`src/rtl/icache.sv`:
```
// rtl/icache.sv - direct-mapped read-only instruction cache with single-word fill and hit/miss counters
module icache #(
    parameter int SETS = 16
) (
    input  logic        CLK,
    input  logic        nRST,
    input  logic        dp_iREN,
    input  logic [31:0] dp_imemaddr,
    output logic        dp_ihit,
    output logic [31:0] dp_imemload,
    output logic        mem_iREN,
    output logic [31:0] mem_iaddr,
    input  logic        mem_iwait,
    input  logic [31:0] mem_iload,
    input  logic        inv,
    output logic [31:0] hit_count,
    output logic [31:0] miss_count
);
    localparam int IW = $clog2(SETS);
    localparam int TW = 30 - IW;

    typedef enum logic {IDLE, FETCH} state_t;

    state_t          state, next_state;
    logic [SETS-1:0] valid;
    logic [TW-1:0]   tags [SETS];
    logic [31:0]     data [SETS];
    logic [31:0]     miss_addr;

    logic [IW-1:0] idx, fill_idx;
    logic [TW-1:0] tag;
    logic          lookup, hit, miss, fill_done;
    logic          unused_addr_bits;

    assign idx              = dp_imemaddr[IW+1:2];
    assign tag              = dp_imemaddr[31:IW+2];
    assign fill_idx         = miss_addr[IW+1:2];
    assign unused_addr_bits = ^dp_imemaddr[1:0];

    // inv suppresses both hit and miss so nothing is counted that cycle
    assign lookup    = (state == IDLE) && dp_iREN && !inv;
    assign hit       = lookup && valid[idx] && (tags[idx] == tag);
    assign miss      = lookup && !hit;
    assign fill_done = (state == FETCH) && !mem_iwait;

    always_ff @(posedge CLK or negedge nRST) begin
        if (!nRST) state <= IDLE;
        else       state <= next_state;
    end

    always_comb begin
        next_state = state;
        case (state)
            IDLE:    if (miss)      next_state = FETCH;
            FETCH:   if (!mem_iwait) next_state = IDLE;
            default: next_state = IDLE;
        endcase
    end

    always_comb begin
        dp_ihit     = hit;
        dp_imemload = hit ? data[idx] : 32'd0;
        mem_iREN    = (state == FETCH);
        mem_iaddr   = (state == FETCH) ? miss_addr : 32'd0;
    end

    always_ff @(posedge CLK or negedge nRST) begin
        if (!nRST) begin
            valid      <= '0;
            miss_addr  <= 32'd0;
            hit_count  <= 32'd0;
            miss_count <= 32'd0;
        end else begin
            // inv has priority over a completing fill: the filled line is dropped
            if (inv)            valid           <= '0;
            else if (fill_done) valid[fill_idx] <= 1'b1;
            if (miss) begin
                miss_addr  <= {dp_imemaddr[31:2], 2'b00};
                miss_count <= miss_count + 32'd1;
            end
            if (hit) hit_count <= hit_count + 32'd1;
        end
    end

    always_ff @(posedge CLK) begin
        if (fill_done) begin
            tags[fill_idx] <= miss_addr[31:IW+2];
            data[fill_idx] <= mem_iload;
        end
    end
endmodule

```
`config.mk`:
```
export PLATFORM = asap7
export DESIGN_NAME = icache
export DESIGN_NICKNAME = d
export VERILOG_FILES = /design/src/rtl/icache.sv
export SDC_FILE = /design/constraint.sdc
export NUM_CORES = 1
export LEC_CHECK = 0
export BUFFER_PORTS_ARGS = -buffer_cell BUFx4_ASAP7_75t_R
export CORE_ASPECT_RATIO = 0.75
export CORE_UTILIZATION = 45
export CORNER = TC
export DETAILED_ROUTE_END_ITERATION = 8
export HOLD_SLACK_MARGIN = 6.0
export PLACE_DENSITY = 0.63
export SLEW_MARGIN = 20
export SYNTH_ARGS = -nofsm -noshare
export SYNTH_HDL_FRONTEND = slang
export SYNTH_SLANG_ARGS = --single-unit
export TNS_END_PERCENT = 50
```
`constraint.sdc`:
```
# times in ps, capacitances in fF
create_clock -name CLK -period 1140 [get_ports CLK]
set_clock_uncertainty 5 [all_clocks]
set_input_delay 57 -clock CLK [delete_from_list [all_inputs] [get_ports CLK]]
set_output_delay 57 -clock CLK [all_outputs]
set_load 10 [all_outputs]
```
==> results_tabular.tex, run 1 <==
\begin{tabular}{lr}
\hline
Metric & Value \\
\hline
\multicolumn{2}{l}{\textbf{Layout}} \\
\quad Number of filler cells placed in the layout & 8,289 \\
\quad Share of cells above drive strength 1 & 23.3\% \\
\quad Final Core Density & 48.0\% \\
\quad Layout area overhead & 5.91\% \\
\quad Net total in the final layout & 5,952 \\
\quad Final cell area excluding filler cells & 792 sq um \\
\quad \# diodes & 0 \\
\multicolumn{2}{l}{\textbf{Synth}} \\
\quad Most used flip-flop cell after synthesis & DFFHQNx1 \\
\quad Synth async-reset ratio & 10.7\% \\
\quad Cell types occupying the most area after synthesis & DFFHQNx1 (36\%), AO21x1 (7.9\%), OA211x2 (6.9\%) \\
\quad Syn Area/Cell & 0.127 sq um \\
\quad Top cells by count, synth & DFFHQNx1 (928), AO21x1 (679), NAND2x1 (571) \\
\quad Yosys warns & 1 \\
\quad Distinct cell type count of the synthesized netlist & 46 \\
\quad Fraction of the yosys area taken by sequential cells & 41.8\% \\
\quad Syn Inst Count & 5,869 \\
\quad Flip-flop and latch count after synthesis & 1,039 \\
\quad Count leader, synth & DFFHQNx1 \\
\quad Post-synthesis instance area & 748 sq um \\
\quad Portion of synthesized cell area occupied by the leading cell type & 36.2\% \\
\quad Biggest area consumer among synthesized cells & DFFHQNx1 \\
\multicolumn{2}{l}{\textbf{Setup path}} \\
\quad Critical R2R Launch & mem\_iREN \\
\quad Req. time, crit path & 1078 ps \\
\quad Worst setup SP type & input pin \\
\quad Arrival time reported for the critical path endpoint & 960 ps \\
\quad Startpoint-to-endpoint class of the critical path & in2out \\
\quad Slack of the worst reg-to-reg path & 409 ps \\
\quad Worst flop-to-flop path endpoint & tags[14][15] \\
\quad Crit-path max FO & 121 \\
\quad Depth of the worst register-to-register path & 9 \\
\quad Capturing element type of the critical path & primary output \\
\multicolumn{2}{l}{\textbf{Drt}} \\
\quad Total vias in the final route & 54.6k \\
\quad Number of remaining DRC errors & 0 \\
\quad Routed wirelength normalized by instance count & 3.25 um \\
\quad Routed via count divided by cell count & 8.73 \\
\quad DRT antenna net count & 0 \\
\quad Number of iterations in the first detailed-routing pass & 7 \\
\quad Routed wire length & 20.3 mm \\
\quad Initial DRC count & 1,377 \\
\multicolumn{2}{l}{\textbf{Clock tree}} \\
\quad Clock tree from TritonCTS & done \\
\quad CTS H-tree depth & 2 \\
\quad Source-to-sink clock delay at the later pin of the worst-skew pair & 98 ps \\
\quad Cell chosen for the clock root & BUFx16f \\
\quad Number of buffers on the longest clock path & 3 \\
\quad Number of post-CTS setup repair buffers & 0 \\
\quad Clock-pin slew reported for the worst setup and hold paths after clock tree synthesis & 16 ps \\
\quad Count of clock tree sinks & 1,039 \\
\quad TritonCTS buffer count & 54 \\
\multicolumn{2}{l}{\textbf{Min path}} \\
\quad Class of the tightest hold or removal check & in2async \\
\multicolumn{2}{l}{\textbf{Floorplanning}} \\
\quad Core outline area & 0.00165 sq mm \\
\quad Area of the die & 0.00183 sq mm \\
\quad Std cell rows & 130 \\
\quad Initial core utilization & 45.3\% \\
\quad Die H & 37.3 um \\
\quad Io pins & 199 \\
\quad Horizontal die dimension & 49.1 um \\
\multicolumn{2}{l}{\textbf{Place}} \\
\quad Placed wire-length estimate & 11.5 mm \\
\quad Post-place setup slack & 226 ps \\
\quad GP Congestion & 0.584 \\
\quad Total cell area at the placement stage & 746 sq um \\
\quad Quantity of I/O buffers inserted on ports & 194 \\
\multicolumn{2}{l}{\textbf{Global routing}} \\
\quad Via count of the first global-routing pass & 45.5k \\
\quad Largest net degree at the start of global routing & 174 \\
\quad All-layer global routing usage & 12.8\% \\
\quad Total gr overflow & 0 \\
\quad Wire length of the first global-routing pass & 28.9 mm \\
\multicolumn{2}{l}{\textbf{Job}} \\
\quad Max capacitance violation total & 0 \\
\multicolumn{2}{l}{\textbf{Power and ir drop}} \\
\quad Total leakage power & 697 nW \\
\quad P per Cell Area & 5220 mW/mm\^{}2 \\
\quad Worst IR Drop VDD & 2.29 mV \\
\multicolumn{2}{l}{\textbf{Outcome}} \\
\quad Violations in the final reports & max-slew violations \\
\quad Outcome & finished with violations \\
\multicolumn{2}{l}{\textbf{STA}} \\
\quad Accumulated negative setup slack & 0 ps \\
\quad Min Tclk post-route & 1022 ps \\
\quad Final number of hold-violating endpoints & 0 \\
\quad Count of endpoints failing setup in the final report & 0 \\
\quad Maximum operating frequency & 978 MHz \\
\quad Setup ws final & 118 ps \\
\quad Final-report max-slew violation count & 51 \\
\quad Slew HR & -25.3\% \\
\quad Final worst-path cycle share & 89.7\% \\
\quad Unrepaired setup endpoints after global routing & no \\
\quad Worst slew pin tran & 401 ps \\
\hline
\end{tabular}
## metrics by stage
step / instances / hold slack (ps) / total power, mW
after floorplan: 5980 / 30.8 / 3.07
after global placement: 5996 / 47.2 / 3.18
after detailed placement: 5998 / 47.5 / 3.19
after CTS: 6238 / 6.16 / 4.12
after global routing: 6253 / 11.3 / 4.24
final: 6253 / 19.8 / 4.13
## worst max-delay path, stage by stage
cell and delay, ps:
BUFx12 26, INVx3 147, BUFx3 97, OA211x2 70
OA33x2 45, NAND3x1 31, AND5x1 48, AND5x2 43
AND4x1 33, AND5x2 41, BUFx16f 23, BUFx12f 29
OA21x2 33, BUFx4 36
## area by class of cell
cell class / instances / area [sq um] / area share [%]
Clock inverter: 9 / 0.685 / 0.0865
Clock buffer: 91 / 29.1 / 3.67
Tie cell: 113 / 4.94 / 0.624
Sequential cell: 1039 / 313 / 39.5
Inverter: 528 / 23.2 / 2.93
Timing Repair Buffer: 419 / 43.8 / 5.54
Tap cell: 326 / 9.51 / 1.20
Multi-Input combinational cell: 3728 / 368 / 46.5
## sequential cells by signal, indices dropped and copies added, names as in the netlist
signal	flops
data	512
tags	416
hit_count	32
miss_count	32
miss_addr	30
valid	16
mem_iREN	1
## how the worst max path moves through the flow
stage | slack [ps] | cells past startpoint | startpoint | endpoint
final | 118 | 14 | dp_imemaddr[3] | dp_imemload[28]
after global routing | 137 | 14 | dp_imemaddr[3] | dp_imemload[28]
after CTS | 220 | 12 | dp_imemaddr[3] | dp_imemload[2]
after detailed placement | 226 | 12 | dp_imemaddr[3] | dp_imemload[2]
after global placement | 237 | 12 | dp_imemaddr[3] | dp_imemload[21]
after floorplan | 596 | 13 | dp_imemaddr[3] | dp_imemload[22]
## layout by cell type, fill, tap and decap left out, types with 153 or more instances in the layout
cell      synthesis  final
INVx1           527    523
AND3x1          540    540
NAND2x1         571    571
DFFHQNx1        928    928
AOI21x1         367    367
OA211x2         440    440
BUFx2           526    153
BUFx4             0    192
AO21x1          679    679
NOR2x1          385    385
## report_power, final
group          internal, mW  total, mW  switching [mW]  leakage (nW)
Clock                 0.564      0.951           0.387          46.8
Sequential             1.81       2.10           0.297           227
Combinational         0.582       1.08           0.494           423
## timing repair
| item | in CTS | in global routing |
|---|---|---|
| endpoints found under the hold margin | 622 | 0 |
| gates resized for setup | 0 | 0 |
| endpoints found under the setup margin | 0 | 0 |
| hold buffers | 140 | 0 |
## per-layer routing
| metal | vias up | share of wire, % | GRT usage (%) | routed length [um] |
|---|---|---|---|---|
| M5 | 4 | 1.9 | 1.75 | 379 |
| M1 | 19800 | - | - | - |
| M2 | 30700 | 40 | 33.2 | 8210 |
| M3 | 3818 | 45 | 24.1 | 9080 |
| M7 | - | 0 | 0 | 0 |
| M4 | 319 | 13 | 3.64 | 2630 |
| M6 | 0 | 0 | 0.0234 | 0 |
## logic make-up after synthesis
| group | Yosys count | share of synthesized area [%] |
|---|---|---|
| simple gates | 1923 | 23.0 |
| xor+xnor | 48 | 1.03 |
| buf+inv | 1100 | 8.96 |
| other cells | 2 | 0.0117 |
| flops | 1039 | 41.8 |
| compound gates | 1757 | 25.2 |
Note: power is estimated with default switching activity, not from simulation.
==> inputs of run 2 (changes only) <==
--- a/config.mk
+++ b/config.mk
@@ -5,13 +5,14 @@
 export SDC_FILE = /design/constraint.sdc
 export NUM_CORES = 1
 export LEC_CHECK = 0
-export BUFFER_PORTS_ARGS = -buffer_cell BUFx4_ASAP7_75t_R
+export BUFFER_PORTS_ARGS = -buffer_cell BUFx2_ASAP7_75t_R
 export CORE_ASPECT_RATIO = 0.75
-export CORE_UTILIZATION = 45
+export CORE_UTILIZATION = 60
 export CORNER = TC
 export DETAILED_ROUTE_END_ITERATION = 8
+export GPL_TIMING_DRIVEN = 0
 export HOLD_SLACK_MARGIN = 6.0
-export PLACE_DENSITY = 0.63
+export PLACE_DENSITY = 0.8
 export SLEW_MARGIN = 20
 export SYNTH_ARGS = -nofsm -noshare
 export SYNTH_HDL_FRONTEND = slang
==> run 2 against run 1 <==
- the run now ends clean
- flip-flop and latch count is the same
- global-route usage increased by 7.6 points
- final cell count up 7.2%
- sequential share of layout area is 0.85 points lower
- critical path depth unchanged
- setup slack better by 300 ps
- utilization grew 18 points
- non-clock buffer count is 500 higher
- hold slack got worse by 9.4 ps
- largest cell class unchanged
==> results_tabular.tex, run 2 (same netlist as run 1, synthesis figures left out) <==
\begin{tabular}{lr}
\hline
Metric & Value \\
\hline
\multicolumn{2}{l}{\textbf{Global routing}} \\
\quad Largest net degree at the start of global routing & 41 \\
\quad Via count of the first global-routing pass & 51.6k \\
\quad M4 usage & 13.8\% \\
\quad Total gr overflow & 0 \\
\quad All-layer global routing usage & 20.4\% \\
\quad M3 capacity usage during global routing & 35.6\% \\
\quad M2 layer usage reported by global route & 47.0\% \\
\quad Most crowded layer after global routing & M2 \\
\quad Wire length of the first global-routing pass & 34.0 mm \\
\multicolumn{2}{l}{\textbf{Floorplanning}} \\
\quad Area of the die & 0.00139 sq mm \\
\quad Io pins & 199 \\
\quad Initial core utilization & 60.7\% \\
\quad Std cell rows & 112 \\
\quad Horizontal die dimension & 42.8 um \\
\quad Die H & 32.6 um \\
\quad Core outline area & 0.00123 sq mm \\
\multicolumn{2}{l}{\textbf{Setup path}} \\
\quad Crit path capture & dp\_imemload[5] \\
\quad Family with the most delay on the worst path & buffers and inverters \\
\quad Worst setup path startpoint & dp\_imemaddr[4] \\
\quad CP max stage delay & 66 ps \\
\quad Worst setup SP type & input pin \\
\quad Worst path slowest cell & AND5x2 \\
\quad Arrival time reported for the critical path endpoint & 663 ps \\
\quad Logic depth of the worst path, buffers included & 14 \\
\quad Req. time, crit path & 1078 ps \\
\quad Most repeated library cell on the critical path & BUFx2 \\
\quad Worst flop-to-flop path endpoint & miss\_addr[24] \\
\quad Capturing element type of the critical path & primary output \\
\quad Depth of the worst register-to-register path & 11 \\
\quad Cells traversed along the worst timing path & BUFx2 -> INVx1 -> BUFx2 -> AND2x2 -> AOI221x1 -> AO22x1 -> NAND2x1 -> AND4x1 -> AND4x1 -> BUFx2 -> AND5x2 -> BUFx4f -> OA21x2 -> BUFx2 \\
\quad Critical R2R Launch & tags[2][15] \\
\quad Crit-path max FO & 10 \\
\quad CP bufs+invs & 6 \\
\quad Startpoint-to-endpoint class of the critical path & in2out \\
\quad Slack of the worst reg-to-reg path & 620 ps \\
\multicolumn{2}{l}{\textbf{STA}} \\
\quad Unrepaired setup endpoints after global routing & no \\
\quad Worst slew pin tran & 157 ps \\
\quad Final-report max-slew violation count & 0 \\
\quad Final number of hold-violating endpoints & 0 \\
\quad Slew HR & 50.8\% \\
\quad Maximum operating frequency & 1380 MHz \\
\quad Final worst-path cycle share & 63.6\% \\
\quad Accumulated negative setup slack & 0 ps \\
\quad Fin Hold WS & 10.4 ps \\
\quad Count of endpoints failing setup in the final report & 0 \\
\quad Min Tclk post-route & 725 ps \\
\multicolumn{2}{l}{\textbf{Layout}} \\
\quad Share of cells above drive strength 1 & 29.2\% \\
\quad Layout area overhead & 8.24\% \\
\quad Final cell area excluding filler cells & 809 sq um \\
\quad Largest registers & data (512), tags (416) \\
\quad Net total in the final layout & 6,450 \\
\quad Most common cell after layout, fill and taps aside & DFFHQNx1 \\
\quad Top library cells by usage in the layout, fill and taps aside & DFFHQNx1 (928), BUFx2 (877), AO21x1 (679) \\
\quad \# diodes & 0 \\
\quad Largest reg by FF count & data \\
\quad Number of flip-flops under the largest register name & 512 \\
\multicolumn{2}{l}{\textbf{Clock tree}} \\
\quad \# resized after CTS & 0 \\
\quad Count of clock tree sinks & 1,039 \\
\quad Number of buffers on the longest clock path & 3 \\
\quad Number of post-CTS setup repair buffers & 0 \\
\quad Source-to-sink clock delay at the later pin of the worst-skew pair & 117 ps \\
\quad Clock tree from TritonCTS & done \\
\quad Number of hold buffers added after CTS & 157 \\
\quad Cell chosen for the clock root & BUFx8 \\
\quad TritonCTS buffer count & 52 \\
\quad Clock-pin slew reported for the worst setup and hold paths after clock tree synthesis & 19 ps \\
\quad CTS H-tree depth & 2 \\
\multicolumn{2}{l}{\textbf{Drt}} \\
\quad DRT antenna net count & 0 \\
\quad Routed wire length & 24.8 mm \\
\quad Initial DRC count & 1,959 \\
\quad Number of remaining DRC errors & 0 \\
\quad Number of iterations in the first detailed-routing pass & 5 \\
\quad Total vias in the final route & 61.6k \\
\quad Routed wirelength normalized by instance count & 3.70 um \\
\quad Routed via count divided by cell count & 9.20 \\
\multicolumn{2}{l}{\textbf{Place}} \\
\quad Quantity of I/O buffers inserted on ports & 188 \\
\quad Placed wire-length estimate & 18.3 mm \\
\quad Total cell area at the placement stage & 775 sq um \\
\quad GP Congestion & 0.783 \\
\multicolumn{2}{l}{\textbf{Power and ir drop}} \\
\quad PnR Total Power & 4.05 mW \\
\quad Worst IR Drop VDD & 1.96 mV \\
\quad Total leakage power & 703 nW \\
\quad P per Cell Area & 5000 mW/mm\^{}2 \\
\multicolumn{2}{l}{\textbf{Job}} \\
\quad Max capacitance violation total & 0 \\
\multicolumn{2}{l}{\textbf{Min path}} \\
\quad Class of the tightest hold or removal check & in2reg \\
\multicolumn{2}{l}{\textbf{Outcome}} \\
\quad Outcome & finished clean \\
\hline
\end{tabular}
[run 2: cell count changes in the layout (fill, tap and decap cells not counted), moves of 6 or more]
cell     delta
BUFx10      -6
BUFx16f    +39
BUFx2     +724
BUFx24     -58
BUFx3      -24
BUFx4     -191
BUFx4f     +12
BUFx6f      -8
[run 2: area by class of cell]
class                           count  area, sq um
Fill cell                        6495          422
Multi-Input combinational cell   3728          368
Sequential cell                  1039          313
Buffer                            572         43.9
Timing Repair Buffer              347         26.1
Inverter                          528         23.1
Clock buffer                       84         21.4
Tap cell                          281         8.19
Tie cell                          113         4.94
Clock inverter                     12         1.11
[run 2: how the worst min path moves through the flow]
stage	start	to	slack [ps]	cells after the start
2_1_floorplan	nRST	hit_count[0]	31	0
3_3_place_gp	tags[2][12]	tags[2][12]	47	1
3_5_place_dp	tags[13][12]	tags[13][12]	48	1
4_1_cts	mem_iload[14]	data[9][14]	6	4
5_1_grt	dp_imemaddr[31]	miss_addr[31]	6	5
6_report	dp_imemaddr[31]	miss_addr[31]	10	5
[run 2: report_power, final]
part / internal, mW / switching, mW / leakage (nW) / total (mW)
sequential: 1.80 / 0.270 / 227 / 2.07
clock: 0.395 / 0.391 / 34.2 / 0.786
combinational: 0.596 / 0.593 / 442 / 1.19
total: 2.79 / 1.25 / 703 / 4.05
[run 2: worst reg2reg max path: stages (launching register included)]
cell and delay, ps:
DFFHQNx1 64, NAND2x1 11, OA211x2 43, OR5x1 48, AND4x1 21, OA211x2 43, OR5x1 66, NOR3x2 37
AOI21x1 45, BUFx2 55, OAI22x1 34, BUFx2 24
[run 2: layer usage]
metal,wire (um),share of wire (%)
M7,19,0.077
M6,304,1.2
M5,789,3.2
M4,6010,24
M3,10200,41
M2,7440,30
[run 2: through the flow]
stage / setup WS, ps / util (%) / std cells
floorplan: 596 / - / 5980
global placement: 450 / 62.9 / 6449
detailed placement: 452 / 63.0 / 6451
CTS: 451 / 65.7 / 6704
global route: 430 / 65.7 / 6704
finish: 415 / 65.7 / 6704
